[config.mk]
export PLATFORM = asap7
export DESIGN_NAME = cdb_arbiter
export DESIGN_NICKNAME = d
export VERILOG_FILES = /design/src/rtl/cdb_arbiter_pkg.sv /design/src/rtl/result_fifo.sv /design/src/rtl/cdb_arbiter.sv
export SDC_FILE = /design/constraint.sdc
export NUM_CORES = 1
export LEC_CHECK = 0
export BUFFER_PORTS_ARGS = -buffer_cell BUFx2_ASAP7_75t_R
export CORE_MARGIN = 1
export CORE_UTILIZATION = 30
export CORNER = WC
export CTS_BUF_LIST = BUFx4_ASAP7_75t_R BUFx8_ASAP7_75t_R
export DETAILED_ROUTE_END_ITERATION = 8
export GPL_ROUTABILITY_DRIVEN = 0
export GPL_TIMING_DRIVEN = 0
export PLACE_DENSITY = 0.53
export REMOVE_ABC_BUFFERS = 1
export SLEW_MARGIN = 40
export SYNTH_ARGS = -nofsm -noshare
export SYNTH_HDL_FRONTEND = slang
export SYNTH_SLANG_ARGS = --single-unit
export TNS_END_PERCENT = 50
[constraint.sdc]
# times in ps, capacitances in fF
create_clock -name clk -period 480 [get_ports clk]
set_input_delay 120 -clock clk [delete_from_list [all_inputs] [get_ports clk]]
set_output_delay 120 -clock clk [all_outputs]
set_load 2 [all_outputs]
[src/rtl/cdb_arbiter_pkg.sv]
// Shared definitions for the common data bus: widths, broadcast record, index helper.
package cdb_arbiter_pkg;

   localparam int TAG_W  = 3;
   localparam int DATA_W = 32;

   // One broadcast as seen by the reservation stations and the RAT.
   typedef struct packed {
      logic              valid;
      logic [TAG_W-1:0]  tag;
      logic [DATA_W-1:0] value;
   } cdb_bcast_t;

   // (base + off) mod n for base < n and off <= n; avoids a divider in the scan.
   function automatic int wrap_add(input int base, input int off, input int n);
      int s;
      s = base + off;
      if (s >= n) begin
         s = s - n;
      end
      return s;
   endfunction

endpackage

[src/rtl/result_fifo.sv]
// Per-source result buffer holding {tag, value}; head is visible combinationally.
module result_fifo #(
   parameter int DEPTH  = 2,
   parameter int TAG_W  = 3,
   parameter int DATA_W = 32
) (
   input  logic              clk,
   input  logic              rst,
   input  logic              push_i,
   input  logic              pop_i,
   input  logic [TAG_W-1:0]  tag_i,
   input  logic [DATA_W-1:0] value_i,
   output logic [TAG_W-1:0]  head_tag_o,
   output logic [DATA_W-1:0] head_value_o,
   output logic              full_o,
   output logic              empty_o
);
   import cdb_arbiter_pkg::*;

   localparam int PTR_W = $clog2(DEPTH);
   localparam int CNT_W = PTR_W + 1;
   localparam logic [CNT_W-1:0] FULL_CNT = CNT_W'(DEPTH);

   logic [TAG_W+DATA_W-1:0] mem_q [DEPTH];
   logic [PTR_W-1:0]        wr_ptr_q, wr_ptr_d;
   logic [PTR_W-1:0]        rd_ptr_q, rd_ptr_d;
   logic [CNT_W-1:0]        count_q, count_d;
   logic                    do_push, do_pop;

   assign full_o  = (count_q == FULL_CNT);
   assign empty_o = (count_q == '0);
   assign do_push = push_i & ~full_o;
   assign do_pop  = pop_i & ~empty_o;
   assign {head_tag_o, head_value_o} = mem_q[rd_ptr_q];

   // Next pointers and occupancy; DEPTH is a power of two so pointers wrap naturally.
   always_comb begin
      wr_ptr_d = wr_ptr_q;
      rd_ptr_d = rd_ptr_q;
      count_d  = count_q;
      if (do_push) begin
         wr_ptr_d = wr_ptr_q + 1'b1;
      end
      if (do_pop) begin
         rd_ptr_d = rd_ptr_q + 1'b1;
      end
      case ({do_push, do_pop})
         2'b10:   count_d = count_q + 1'b1;
         2'b01:   count_d = count_q - 1'b1;
         default: count_d = count_q;
      endcase
   end

   // Pointer/count registers; reset discards everything buffered.
   always_ff @(posedge clk) begin
      if (rst) begin
         wr_ptr_q <= '0;
         rd_ptr_q <= '0;
         count_q  <= '0;
      end else begin
         wr_ptr_q <= wr_ptr_d;
         rd_ptr_q <= rd_ptr_d;
         count_q  <= count_d;
      end
   end

   // Storage write; contents need no reset because count gates visibility.
   always_ff @(posedge clk) begin
      if (do_push) begin
         mem_q[wr_ptr_q] <= {tag_i, value_i};
      end
   end

endmodule

[src/rtl/cdb_arbiter.sv]
// Common data bus arbiter: buffers results per source, broadcasts up to two per cycle round-robin.
module cdb_arbiter #(
   parameter int NUM_SRC    = 3,
   parameter int TAG_W      = 3,
   parameter int DATA_W     = 32,
   parameter int FIFO_DEPTH = 2
) (
   input  logic                      clk,
   input  logic                      rst,
   input  logic [NUM_SRC-1:0]        src_valid,
   input  logic [NUM_SRC*TAG_W-1:0]  src_tag,
   input  logic [NUM_SRC*DATA_W-1:0] src_value,
   output logic [NUM_SRC-1:0]        src_ready,
   output logic                      cdb0_valid,
   output logic [TAG_W-1:0]          cdb0_tag,
   output logic [DATA_W-1:0]         cdb0_value,
   output logic                      cdb1_valid,
   output logic [TAG_W-1:0]          cdb1_tag,
   output logic [DATA_W-1:0]         cdb1_value
);
   import cdb_arbiter_pkg::*;

   localparam int RR_W = (NUM_SRC > 1) ? $clog2(NUM_SRC) : 1;

   logic [NUM_SRC-1:0] fifo_full, fifo_empty, pop;
   logic [TAG_W-1:0]   head_tag   [NUM_SRC];
   logic [DATA_W-1:0]  head_value [NUM_SRC];

   logic [RR_W-1:0]    rr_ptr_q, rr_ptr_d;
   logic [RR_W-1:0]    scan_idx, g0_idx, g1_idx;
   logic               g0_found, g1_found;

   logic               cdb0_valid_q, cdb0_valid_d, cdb1_valid_q, cdb1_valid_d;
   logic [TAG_W-1:0]   cdb0_tag_q, cdb0_tag_d, cdb1_tag_q, cdb1_tag_d;
   logic [DATA_W-1:0]  cdb0_value_q, cdb0_value_d, cdb1_value_q, cdb1_value_d;

   // Ready reflects registered occupancy only, so a full buffer stalls even while draining.
   assign src_ready = rst ? '0 : ~fifo_full;

   generate
      for (genvar gi = 0; gi < NUM_SRC; gi++) begin : g_fifo
         result_fifo #(
            .DEPTH  (FIFO_DEPTH),
            .TAG_W  (TAG_W),
            .DATA_W (DATA_W)
         ) u_fifo (
            .clk          (clk),
            .rst          (rst),
            .push_i       (src_valid[gi] & src_ready[gi]),
            .pop_i        (pop[gi]),
            .tag_i        (src_tag[gi*TAG_W +: TAG_W]),
            .value_i      (src_value[gi*DATA_W +: DATA_W]),
            .head_tag_o   (head_tag[gi]),
            .head_value_o (head_value[gi]),
            .full_o       (fifo_full[gi]),
            .empty_o      (fifo_empty[gi])
         );
      end
   endgenerate

   // Round-robin scan from rr_ptr: first non-empty source to port 0, second to port 1.
   always_comb begin
      g0_found = 1'b0;
      g1_found = 1'b0;
      g0_idx   = '0;
      g1_idx   = '0;
      scan_idx = '0;
      pop      = '0;
      rr_ptr_d = rr_ptr_q;
      for (int k = 0; k < NUM_SRC; k++) begin
         scan_idx = RR_W'(wrap_add(int'(rr_ptr_q), k, NUM_SRC));
         if (!fifo_empty[scan_idx]) begin
            if (!g0_found) begin
               g0_found = 1'b1;
               g0_idx   = scan_idx;
            end else if (!g1_found) begin
               g1_found = 1'b1;
               g1_idx   = scan_idx;
            end
         end
      end
      if (g0_found) begin
         pop[g0_idx] = 1'b1;
      end
      if (g1_found) begin
         pop[g1_idx] = 1'b1;
      end
      if (g1_found) begin
         rr_ptr_d = RR_W'(wrap_add(int'(g1_idx), 1, NUM_SRC));
      end else if (g0_found) begin
         rr_ptr_d = RR_W'(wrap_add(int'(g0_idx), 1, NUM_SRC));
      end
   end

   // Broadcast payloads; an ungranted port carries all zeros.
   always_comb begin
      cdb0_valid_d = g0_found;
      cdb0_tag_d   = g0_found ? head_tag[g0_idx]   : '0;
      cdb0_value_d = g0_found ? head_value[g0_idx] : '0;
      cdb1_valid_d = g1_found;
      cdb1_tag_d   = g1_found ? head_tag[g1_idx]   : '0;
      cdb1_value_d = g1_found ? head_value[g1_idx] : '0;
   end

   // Output registers and round-robin pointer.
   always_ff @(posedge clk) begin
      if (rst) begin
         rr_ptr_q     <= '0;
         cdb0_valid_q <= 1'b0;
         cdb0_tag_q   <= '0;
         cdb0_value_q <= '0;
         cdb1_valid_q <= 1'b0;
         cdb1_tag_q   <= '0;
         cdb1_value_q <= '0;
      end else begin
         rr_ptr_q     <= rr_ptr_d;
         cdb0_valid_q <= cdb0_valid_d;
         cdb0_tag_q   <= cdb0_tag_d;
         cdb0_value_q <= cdb0_value_d;
         cdb1_valid_q <= cdb1_valid_d;
         cdb1_tag_q   <= cdb1_tag_d;
         cdb1_value_q <= cdb1_value_d;
      end
   end

   assign cdb0_valid = cdb0_valid_q;
   assign cdb0_tag   = cdb0_tag_q;
   assign cdb0_value = cdb0_value_q;
   assign cdb1_valid = cdb1_valid_q;
   assign cdb1_tag   = cdb1_tag_q;
   assign cdb1_value = cdb1_value_q;

endmodule

After elaboration in Yosys (flattened, before gate mapping)
Memory sizes are Yosys's and may differ from the RTL's. A register that Yosys moved wholly into a read port is not among the register bits. Cells that the tools add are included.

Bits in writable memories: 210. Input port bits: 110. Memories kept: 3. Flip-flop bits (word level): 86.

Memories: g_fifo[0].u_fifo.mem_q (words 2, width 35, rd ports 1, clocked after Yosys merged registers in 1, wr ports 1, line result_fifo.sv:24) `logic [TAG_W+DATA_W-1:0] mem_q [DEPTH];`; g_fifo[1].u_fifo.mem_q (words 2, width 35, rd ports 1, clocked after Yosys merged registers in 1, wr ports 1, line result_fifo.sv:24); g_fifo[2].u_fifo.mem_q (words 2, width 35, rd ports 1, clocked after Yosys merged registers in 1, wr ports 1, line result_fifo.sv:24).

Muxes and demuxes: 64. Reduce and logical (&&, ||, !) cells: 11. $lt $le $gt $ge: 14. Eq/ne operators: 9. Bitwise gates (word level): 21. Add/sub/neg operators: 21.

Operators with widths (number): 32-bit binary-select mux with 2-bit select (2); 32-bit 2-to-1 mux (4); 2-bit 2-to-1 mux (17); 1-bit 2-to-1 mux (24); 3-bit 2-to-1 mux (7); 2-bit by 3-bit < comparator with 1-bit output, second input constant (5); 3-bit binary-select mux with 2-bit select (2); 2-bit equality test, second input constant (6); 3-bit by 2-bit >= comparator with 1-bit output, second input constant (4); 2-bit case mux with 2 select lines (3); 2-bit subtractor, second input constant (5); 2-bit by 1-bit adder with 3-bit output, second input constant (3); 1-bit AND (9); 1-bit NOT (8); 2-bit nonzero test (4); 1-bit adder, second input constant (6); 2-bit by 1-bit adder with 2-bit output, second input constant (3); 1-bit binary-select mux with 2-bit select (3); 2-bit by 1-bit equality test with 1-bit output, second input constant (3); 3-bit >= comparator, second input constant (2); 2-bit logical NOT (3); 2-bit NOT with 3-bit output (2); 2-bit by 1-bit subtractor with 2-bit output, second input constant (3); 1-bit demux with 2-bit select (2); 7 further kinds (10).

Depth between registers and ports, before layout
Gate-level depths: netlist of the first run.

Depth in word-level cells: 19. Gate-level depth with buffers: 10. Gate-level depth less buffers: 6.

Hierarchy
From an unflattened synthesis of the first run, not the netlist that was laid out.

Cell total of the unflattened synthesis: 1640. Area, all modules: 216.484 µm².

Modules (own cells, without submodules): result_fifo (sequential area each 21.870 µm², area each 49.878 µm², cells an instance 372, times used 3); cdb_arbiter (sequential area each 21.578 µm², area each 66.849 µm², cells an instance 524, times used 1).

Worst setup path before layout of the first run
Ideal clock, no wire load.

Kind: input port to flip-flop. From: input port rst. To: register g_fifo[0].u_fifo.wr_ptr_q. Required time: 451.7 ps. Slack: -3.1 ps. Arrival time: 454.8 ps. Cell stages on the path: 8. Path through: BUFx3 INVx1 OA211x2 BUFx2 AND2x2 BUFx3 BUFx3 OA21x2.

Cells in the longest elaborated chain, start to end: 3.

RTL lines: start: declaration (line cdb_arbiter.sv:9) `input logic rst,`; 3-bit 2-to-1 mux (line cdb_arbiter.sv:38) `assign src_ready = rst ? '0 : ~fifo_full;`; 1-bit AND (line cdb_arbiter.sv:49) `.push_i (src_valid[gi] & src_ready[gi]),`; 1-bit AND (line result_fifo.sv:32) `assign do_push = push_i & ~full_o;`; end signal: assignment (line result_fifo.sv:61) `wr_ptr_q <= wr_ptr_d;`; end: declaration (line result_fifo.sv:25) `logic [PTR_W-1:0] wr_ptr_q, wr_ptr_d;`.

Several ways; a longest one is shown, not always the timed one. A chain may end at the register's enable or synchronous reset.

Worst setup path after layout of the first run
From: register g_fifo[2].u_fifo.count_q[0]. To: register cdb1_value_q[23] (netlist: cdb1_value[23]).

Cells in the longest elaborated chain, start to end: 12. Elaborated cells between the ends (all ways): 24. Those cells by class: mux (20); bitwise (2); reduce/logical (2).

RTL lines: start: declaration (line result_fifo.sv:27) `logic [CNT_W-1:0] count_q, count_d;`; start signal: assignment (line result_fifo.sv:63) `count_q <= count_d;`; 2-bit logical NOT (*) (line result_fifo.sv:31) `assign empty_o = (count_q == '0);`; 1-bit binary-select mux with 2-bit select (line cdb_arbiter.sv:72) `if (!fifo_empty[scan_idx]) begin`; 1-bit 2-to-1 mux (not written as such) (line cdb_arbiter.sv:72); 2-bit 2-to-1 mux or 1-bit 2-to-1 mux (tied branches) (line cdb_arbiter.sv:73, cdb_arbiter.sv:72); 2-bit 2-to-1 mux, or another cell as far along (line cdb_arbiter.sv:72); 2-bit 2-to-1 mux or 1-bit 2-to-1 mux (tied branches) (line cdb_arbiter.sv:76, cdb_arbiter.sv:72); 2-bit 2-to-1 mux (line cdb_arbiter.sv:73) `if (!g0_found) begin`; 2-bit 2-to-1 mux (line cdb_arbiter.sv:72); 2-bit NOT with 3-bit output (not written as such) (line cdb_arbiter.sv:102) `cdb1_value_d = g1_found ? head_value[g1_idx] : '0;`; 32-bit binary-select mux with 2-bit select (line cdb_arbiter.sv:102); 32-bit 2-to-1 mux (not written as such) (2 in series) (line cdb_arbiter.sv:102); end signal: assignment (line cdb_arbiter.sv:122) `cdb1_value_q <= cdb1_value_d;`; end: declaration (line cdb_arbiter.sv:35) `logic [DATA_W-1:0] cdb0_value_q, cdb0_value_d, cdb1_value_q, cdb1_value_d;`.

Mark *: on every way between the ends. The rest lies on a longest branch, timed or not. The select of a mux whose other input is x is not followed.

==> results of run 1 <==
[metal layers]
metal	up-vias	wire (um)	track usage, %
M5	0	225	2.254
M1	5592	-	-
M6	0	0	0
M4	161	424	2.371
M7	-	0	0
M2	7601	2084	17.73
M3	684	2442	15.92
[kinds of logic (layout without fill, tap and decap cells)]
kind of cell,Yosys count,after routing
AO/OA/AOI/OAI,486,486
AND/OR/NAND/NOR,472,472
flip-flops,299,299
buffers and inverters,244,546
XOR/XNOR,9,9
adder cells (fa/ha/maj),2,2
[per-stage QoR]
step	power, W	cell area [sq um]
3_3_place_gp	0.002462	208.2
4_1_cts	0.003293	242.4
6_report	0.003349	247.0
5_1_grt	0.003478	247.0
2_1_floorplan	0.002288	187.8
3_5_place_dp	0.002632	225.4
[timing repair]
| item | in CTS | in global routing |
|---|---|---|
| setup buffers | 50 | 29 |
| setup endpoints to repair | 179 | 114 |
| pin swaps | 24 | 38 |
| resized for setup | 99 | 50 |
| endpoints found under the hold margin | 0 | 0 |
| gates cloned | 3 | 2 |
[layout make-up]
cell class                 count  area, sq um  area share, %
clock buffer                  66        10.75          4.350
clock inverter                 6       0.3937         0.1594
inverter                      87        4.024          1.629
multi-input combinational    969        97.90          39.64
sequential                   299        87.31          35.35
tap                          238        6.940          2.810
timing repair buffer         387        39.69          16.07
[where the power goes]
part / leakage [nW] / switching (W) / internal (W)
clock network: 205 / 0.000215 / 0.000336
logic: 2130 / 0.000731 / 0.000901
registers: 884 / 0.000152 / 0.00101
total: 3220 / 0.00110 / 0.00225
[worst paths after layout]
check | start | end | cells after the start
setup / recovery | g_fifo[2].u_fifo.count_q[0] | cdb1_value[23] | 11
hold / removal | src_value[13] | g_fifo[0].u_fifo.mem_q[1][13] | 2
setup reg to reg | g_fifo[2].u_fifo.count_q[0] | cdb1_value[23] | 11
hold reg to reg | g_fifo[0].u_fifo.mem_q[1][7] | g_fifo[0].u_fifo.mem_q[1][7] | 2
[sequential cells by signal (all words and copies together), names as in the netlist, 2 cells and up, named ones only]
signal,count
rr_ptr_q,2
cdb1_tag,3
cdb0_value,32
g_fifo.u_fifo.count_q,6
cdb0_tag,3
cdb1_value,32
g_fifo.u_fifo.wr_ptr_q,3
g_fifo.u_fifo.mem_q,210
g_fifo.u_fifo.rd_ptr_q,3
[placed cells by master (no fill, tap or decap), types with 7 or more instances in the layout]
cell type / instances
OA21x2: 9
OA211x2: 38
AO21x1: 286
AND3x1: 40
BUFx4: 15
BUFx12f: 27
BUFx8: 55
BUFx4f: 20
NAND2x1: 74
AND2x2: 119
AO221x1: 36
BUFx3: 66
NOR2x1: 218
AOI21x1: 36
AOI211x1: 73
XNOR2x2: 7
DFFHQNx1: 294
INVx1: 80
BUFx6f: 43
BUFx2: 218
[cell usage after synthesis (all sizes together) (2+ instances only)]
library cell / instances / area [sq um]
AO21: 287 / 25.11
NOR2: 220 / 19.25
AND3: 46 / 4.024
INV: 87 / 3.805
AO22: 2 / 0.2624
DFFHQN: 299 / 87.19
XOR2: 2 / 0.3208
OAI21: 3 / 0.3499
AO221: 36 / 5.249
OA211: 38 / 4.432
XNOR2: 7 / 1.123
NAND2: 77 / 6.736
AOI211: 73 / 12.77
MAJ: 2 / 0.2624
AOI21: 36 / 4.199
BUF: 157 / 12.87
AND2: 123 / 10.82
OA21: 9 / 0.9185
OR2: 2 / 0.1750
==> results.cfg, run 1 <==
[outcome]
status = complete, but fails checks
violations = setup timing

[sta]
fin_worst_skew_ps = 8.112
rsz0062_at_grt = true
fmax_mhz = 2037
setup_viol = 25
fin_tns_setup_ps = -146.0
slew_headroom_pct = 66.83
worstMarginPinSlew_ps = 106.2
min_period_ps = 490.9
period_share_pct = 102.3
final_max_slew_viol_count = 0
fin_ws_ps = -10.88
finalHoldViolCount = 0
hold_ws_ps = 33.81

[logic_synthesis]
syn_inst = 1512
synth_comb_area_leader = compound AO/OA/AOI/OAI gates
ys_ff_latch = 299
synth-simple-area-share_pct = 20.66
ys_async_sr_fraction_pct = 0
synth-xor-area-share_pct = 0.7193
ys.warnings.count = 1
synth_compound_area_share_pct = 26.74
ys_types = 29
synth-adder-area-share_pct = 0.1308
avgSynthCellArea_sq_um = 0.1327
syn_area_sq_um = 200.7
yosysSeqAreaShare_pct = 43.45
synthFlopType = DFFHQNx1

[floorplanning]
start_util_pct = 30.31
die_x_um = 27.86
rows = 95
coreArea_sq_um = 662.1
die_area_sq_um = 776.3
die_h_um = 27.86
io_pins = 185

[critical_path]
critPathCaptureType = flip-flop
start_kind = flip-flop
crit_slowest_cell = DFFHQNx1
critical_path_arrival_ps = 601
required_ps = 590
cp_top_family = buffers and inverters
max_stage_delay_ps = 84
crit_type = flip-flop to flip-flop
path_cells = BUFx3, NAND2x2, BUFx3, AND4x1, OA31x2, BUFx6f, BUFx12f, BUFx12f, AOI211x1, AO21x1, OA211x2
cp_max_fo = 7
reg2reg_slack_ps = -11
path_buf_inv = 5

[clocking]
clk_latency_ps = 120
max-clock-path-buffers = 3
clock_sinks = 299
cts_tree = built
cts-root-buf = BUFx8
h-tree-depth = 2
hold_buffers = 0
path_clk_slew_ps = 22
numCtsBuffers = 41

[route]
wl_mm = 5.176
routed_via_density = 6.841
drt-pass1-iter-count = 4
drc = 0
wl_per_cell_um = 2.522
num_vias = 14038
ant_nets = 0
drt_iter0_drc = 299

[grt]
grt_max_degree = 22
globalRouteTotalUtil_pct = 7.855
grt-ovfl-total = 0
first_global_vias = 13230
grt_pass1_wl_mm = 7.500

[min_path]
hp-class = input port to flip-flop

[placed_design]
dp_hpwl_mm = 3.909
port_buffers = 184
post-place-ws_ps = -272.4
placed_cells = 1928

[flow_run]
cap_violations = 0

[power]
vdd_ir_drop_max_mv = 3.520
p_per_area_mw_per_mm2 = 13560
p_leak_nw = 3224

[layout]
final_cells = 2052
layout-drive-gt1-share_pct = 36.82
syn_to_final_growth_pct = 23.08
diodes = 0
nets = 1895
fin_util_pct = 37.31
n_fill_cell = 3085
No activity file was read; power rests on OpenSTA's default activity.
==> run 2, diff against run 1 <==
--- a/config.mk
+++ b/config.mk
@@ -15,6 +15,7 @@
 export GPL_TIMING_DRIVEN = 0
 export PLACE_DENSITY = 0.53
 export REMOVE_ABC_BUFFERS = 1
+export SETUP_SLACK_MARGIN = 15.0
 export SLEW_MARGIN = 40
 export SYNTH_ARGS = -nofsm -noshare
 export SYNTH_HDL_FRONTEND = slang
==> run 2 against run 1 <==
Against the previous run: cell count up 0.19%; non-clock buffer count increased by 4; fmax down 2.2%; the run still ends with setup timing unresolved; worst hold slack lost 0.59 ps; die area unchanged; critical path type unchanged; sequential share of layout area is 0.82 points lower; combinational power is 6% higher; critical path depth increased by 1.
==> results.cfg, run 2 (synthesis gave the netlist of run 1 again) <==
[placed_design]
dp_hpwl_mm = 3.909
port_buffers = 184

[critical_path]
cp.depth = 12
path_buf_inv = 6
start_kind = flip-flop
r2r_end = cdb0_value[23]
path_cells = AO21x1, AO21x1, AND3x4, BUFx12f, BUFx12f, BUFx12f, BUFx12f, BUFx12f, BUFx12f, AOI211x1, AO221x1, AND3x1
crit_slowest_cell = DFFHQNx2
cp_top_family = buffers and inverters
cp-startpoint = rr_ptr_q[1]
cp_max_fo = 6
crit_end = cdb0_value[23]
path_common_cell = BUFx12f
critPathCaptureType = flip-flop
rr_startpoint = rr_ptr_q[1]
reg2regPathDepth = 12
reg2reg_slack_ps = -22
critical_path_arrival_ps = 599
crit_type = flip-flop to flip-flop
max_stage_delay_ps = 100
required_ps = 577

[clocking]
max-clock-path-buffers = 3
cts_tree = built
h-tree-depth = 2
cts-root-buf = BUFx8
clock_sinks = 299
numCtsBuffers = 41
path_clk_slew_ps = 22
clk_latency_ps = 120

[power]
vdd_ir_drop_max_mv = 3.539
share_clk_of_total_power_pct = 16.0
comb_power_share_pct = 50.2
switching_share_pct = 32.96
p_leak_nw = 3427
intPower_w = 0.002310
pwr-share-seq_pct = 33.8
p_switching_w = 0.001137
p_per_area_mw_per_mm2 = 13640

[floorplanning]
die_h_um = 27.86
start_util_pct = 30.31
coreArea_sq_um = 662.1
die_x_um = 27.86
die_area_sq_um = 776.3
io_pins = 185
rows = 95

[sta]
setup_viol = 51
rsz0062_at_grt = true
hold_ws_ps = 33.22
fin_worst_skew_ps = 8.466
final_max_slew_viol_count = 0
min_period_ps = 501.7
slew_headroom_pct = 69.02
fmax_mhz = 1993
period_share_pct = 104.5
fin_ws_ps = -21.71
worstMarginPinSlew_ps = 99.13
finalHoldViolCount = 0
fin_tns_setup_ps = -404.8

[route]
wl_per_cell_um = 2.523
routed_via_density = 6.887
num_vias = 14160
wl_mm = 5.187
drt-pass1-iter-count = 4
drt_iter0_drc = 336
drc = 0
ant_nets = 0

[layout]
syn_to_final_growth_pct = 26.02
multi_input_area_sq_um = 99.71
regArea_sq_um = 87.31
mostFrequentLayoutCells = DFFHQNx1 (294), AO21x1 (286), BUFx2 (217)
diodes = 0
nets = 1899
mostFrequentLayoutCell = DFFHQNx1
top_register = g_fifo.u_fifo.mem_q
n_fill_cell = 3077
layout-drive-gt1-share_pct = 38.67
largest_reg_flops = 210

[grt]
grt-ovfl-total = 0
first_global_vias = 13354
grt_max_degree = 22
globalRouteTotalUtil_pct = 7.914
grt_pass1_wl_mm = 7.563

[outcome]
violations = setup timing
status = complete, but fails checks

[min_path]
hp-class = input port to flip-flop

[flow_run]
cap_violations = 0
-- run 2: changes by cell type in the layout (fill, tap and decap cells not counted), sizes merged --
cell	before	now
BUF	453	457
-- run 2: stage by stage --
step	cells	power [W]	area (sq um)	setup slack [ps]	util, %
floorplan	1355	0.002288	187.8	-577.4	-
finish	2056	0.003450	252.9	-21.71	38.20
CTS	2041	0.003418	249.3	-20.43	37.66
global route	2056	0.003577	252.9	-30.97	38.20
global placement	1777	0.002462	208.2	-965.3	31.44
detailed placement	1928	0.002632	225.4	-272.4	34.05
-- run 2: repair_timing --
item | 4_1_cts | 5_1_grt
gates cloned | 4 | 1
resized for setup | 173 | 49
hold buffers | 0 | 0
setup buffers | 58 | 18
setup endpoints to repair | 195 | 121
pin swaps | 74 | 48
-- run 2: power by group through the flow --
stage / combinational (W) / sequential, W / clock (W)
floorplan: 0.00108 / 0.00121 / 0
global placement: 0.00124 / 0.00122 / 0
detailed placement: 0.00144 / 0.00119 / 0
CTS: 0.00169 / 0.00117 / 0.000562
global route: 0.00181 / 0.00118 / 0.000586
finish: 0.00173 / 0.00117 / 0.000552
-- run 2: worst min-delay path by stage --
stage / startpoint / to / slack, ps / cells after the start
after CTS: src_value[56] / g_fifo[1].u_fifo.mem_q[0][24] / 25 / 2
after global routing: src_value[56] / g_fifo[1].u_fifo.mem_q[0][24] / 21 / 2
after detailed placement: g_fifo[0].u_fifo.mem_q[1][7] / g_fifo[0].u_fifo.mem_q[1][7] / 104 / 2
final: src_value[13] / g_fifo[0].u_fifo.mem_q[1][13] / 33 / 2
after floorplan: g_fifo[1].u_fifo.rd_ptr_q / flip-flop / 103 / 2
after global placement: g_fifo[1].u_fifo.rd_ptr_q / flip-flop / 104 / 2
-- run 2: cell type report --
cell class	instances	area share, %
multi-input cells	969	39.43
flip-flops and latches	299	34.52
repair buffers	391	17.31
clock buffers	66	4.249
well taps	238	2.744
inverters	87	1.591
clock inverters	6	0.1557
-- run 2: metal layers --
layer / wire length, um / track usage (%) / up-vias
M1: - / - / 5600
M2: 2082 / 17.76 / 7755
M7: 0 / 0 / -
M4: 392 / 2.336 / 157
M6: 0 / 0 / 0
M5: 228 / 2.306 / 0
M3: 2483 / 16.14 / 648
==> run 3, diff against run 2 <==
--- a/config.mk
+++ b/config.mk
@@ -13,7 +13,8 @@
 export DETAILED_ROUTE_END_ITERATION = 8
 export GPL_ROUTABILITY_DRIVEN = 0
 export GPL_TIMING_DRIVEN = 0
-export PLACE_DENSITY = 0.53
+export MAX_ROUTING_LAYER = M5
+export PLACE_DENSITY = 0.56
 export REMOVE_ABC_BUFFERS = 1
 export SETUP_SLACK_MARGIN = 15.0
 export SLEW_MARGIN = 40
==> run 3 against run 2 <==
Against the previous run: the flow still finishes with violations (setup timing); cell count grew 1.4%; clock skew grew 0.30 ps; die area is the same; core utilization grew 0.34 points; total power grew 0.92%; largest power group unchanged; combinational power is essentially flat; sequential power is essentially flat; clock-buffer cell count grew 5; critical endpoint is now cdb0_tag[1]; highest routed layer unchanged.
==> results.cfg, run 3 (synthesis gave the netlist of run 1 again) <==
[sta]
setup_viol = 63
fmax_mhz = 1945
fin_tns_setup_ps = -1369
finalHoldViolCount = 0
min_period_ps = 514.1
period_share_pct = 107.1
hold_ws_ps = 32.63
final_max_slew_viol_count = 0
fin_worst_skew_ps = 8.765
fin_ws_ps = -34.12
worstMarginPinSlew_ps = 101.7
rsz0062_at_grt = true
slew_headroom_pct = 68.23

[layout]
top_register = g_fifo.u_fifo.mem_q
largest_reg_flops = 210
nets = 1924
diodes = 0
mostFrequentLayoutCell = DFFHQNx1
final_cells = 2084
syn_to_final_growth_pct = 27.13
layout-drive-gt1-share_pct = 39.33
mostFrequentLayoutCells = DFFHQNx1 (295), AO21x1 (285), BUFx2 (226)

[clocking]
path_clk_slew_ps = 21
max-clock-path-buffers = 3
clk_latency_ps = 121
h-tree-depth = 2
clock_sinks = 299
cts_tree = built
cts-root-buf = BUFx8
numCtsBuffers = 42

[floorplanning]
die_x_um = 27.86
io_pins = 185
coreArea_sq_um = 662.1
die_h_um = 27.86
start_util_pct = 30.31
die_area_sq_um = 776.3
rows = 95

[placed_design]
placed_cells = 1923
port_buffers = 184
dp_hpwl_mm = 3.796

[grt]
grt_pass1_wl_mm = 7.704
globalRouteTotalUtil_pct = 10.43
first_global_vias = 13669
grt_max_degree = 22
grt-ovfl-total = 0

[critical_path]
max_stage_delay_ps = 107
required_ps = 578
critical_path_arrival_ps = 612
reg2regPathDepth = 12
cp_top_family = buffers and inverters
path_common_cell = BUFx12f
rr_startpoint = rr_ptr_q[1]
critPathCaptureType = flip-flop
crit_type = flip-flop to flip-flop
r2r_end = cdb0_tag[1]
reg2reg_slack_ps = -34
path_buf_inv = 7
path_cells = BUFx3, INVx2, OA21x2, OAI22x1, BUFx3, BUFx6f, BUFx12f, AND2x4, BUFx12f, BUFx12f, NAND2x2, AND3x1
crit_end = cdb0_tag[1]
cp.depth = 12
start_kind = flip-flop
cp-startpoint = rr_ptr_q[1]
crit_slowest_cell = DFFHQNx2
cp_max_fo = 8

[power]
p_leak_nw = 3448
p_per_area_mw_per_mm2 = 13650
vdd_ir_drop_max_mv = 3.527

[flow_run]
cap_violations = 0

[outcome]
status = complete, but fails checks
violations = setup timing

[route]
wl_per_cell_um = 2.491
routed_via_density = 6.837
wl_mm = 5.191
drt_iter0_drc = 311
drc = 0
ant_nets = 0
drt-pass1-iter-count = 4
num_vias = 14248

[min_path]
hp-class = input port to flip-flop
-- run 3: cell types whose count changed in the layout (fill, tap and decap cells not counted), sizes merged --
cell	delta
BUF	+29
INV	-3
CKINVDC	+2
-- run 3: worst min path at each step --
stage,from,endpoint,slack [ps],cells after the start
after global routing,src_tag[1],g_fifo[0].u_fifo.mem_q[0][33],21,2
after global placement,g_fifo[1].u_fifo.rd_ptr_q,flip-flop,103,2
after detailed placement,g_fifo[1].u_fifo.mem_q[0][18],g_fifo[1].u_fifo.mem_q[0][18],103,2
final,src_value[50],g_fifo[1].u_fifo.mem_q[0][18],33,2
after floorplan,g_fifo[1].u_fifo.rd_ptr_q,flip-flop,103,2
after CTS,src_value[91],g_fifo[2].u_fifo.mem_q[1][27],24,2
-- run 3: metrics by stage --
stage	util, %	total power [W]	cell area, sq um	setup WS (ps)
5_1_grt	38.53	0.003615	255.1	-47.28
4_1_cts	38.06	0.003468	252.0	-27.58
2_1_floorplan	-	0.002288	187.8	-577.4
6_report	38.53	0.003482	255.1	-34.12
3_3_place_gp	31.44	0.002457	208.2	-1003
3_5_place_dp	34.03	0.002622	225.3	-294.1
-- run 3: routing by layer --
metal | wire length, um | vias up | GRT usage, % | share of wire [%]
M1 | - | 5653 | - | -
M2 | 2078 | 7733 | 18.05 | 40
M3 | 2468 | 675 | 16.37 | 48
M4 | 391 | 187 | 2.111 | 7.5
M5 | 253 | 0 | 2.441 | 4.9
M6 | 0 | 0 | - | 0
M7 | 0 | - | - | 0
-- run 3: report_power, final --
part | leakage [nW] | switching [W] | total [W] | internal, W
sequential | 883 | 0.000153 | 0.00116 | 0.00101
combinational | 2350 | 0.000769 | 0.00174 | 0.000968
clock | 220 | 0.000217 | 0.000578 | 0.000361
total | 3450 | 0.00114 | 0.00348 | 0.00234
-- run 3: final cells by class --
cell class | count | area [sq um]
Fill cell | 3086 | 407.0
Sequential cell | 299 | 87.29
Timing Repair Buffer | 415 | 45.01
Tap cell | 238 | 6.940
Clock buffer | 71 | 11.55
Inverter | 87 | 4.287
Clock inverter | 5 | 0.5832
Multi-Input combinational cell | 969 | 99.46
-- run 3: worst register-to-register path, stage by stage (launching register included) --
cell,delay [ps]
DFFHQNx2,107
BUFx3,41
INVx2,13
OA21x2,35
OAI22x1,21
BUFx3,40
BUFx6f,36
BUFx12f,32
AND2x4,34
BUFx12f,32
BUFx12f,34
NAND2x2,31
AND3x1,38
-- run 3: what timing repair did --
item                       4_1_cts  5_1_grt
gates cloned                     6        0
hold buffers                     0        0
setup buffers                   88        9
setup endpoints to repair      195      120
pin swaps                       78       56
resized for setup              171       44
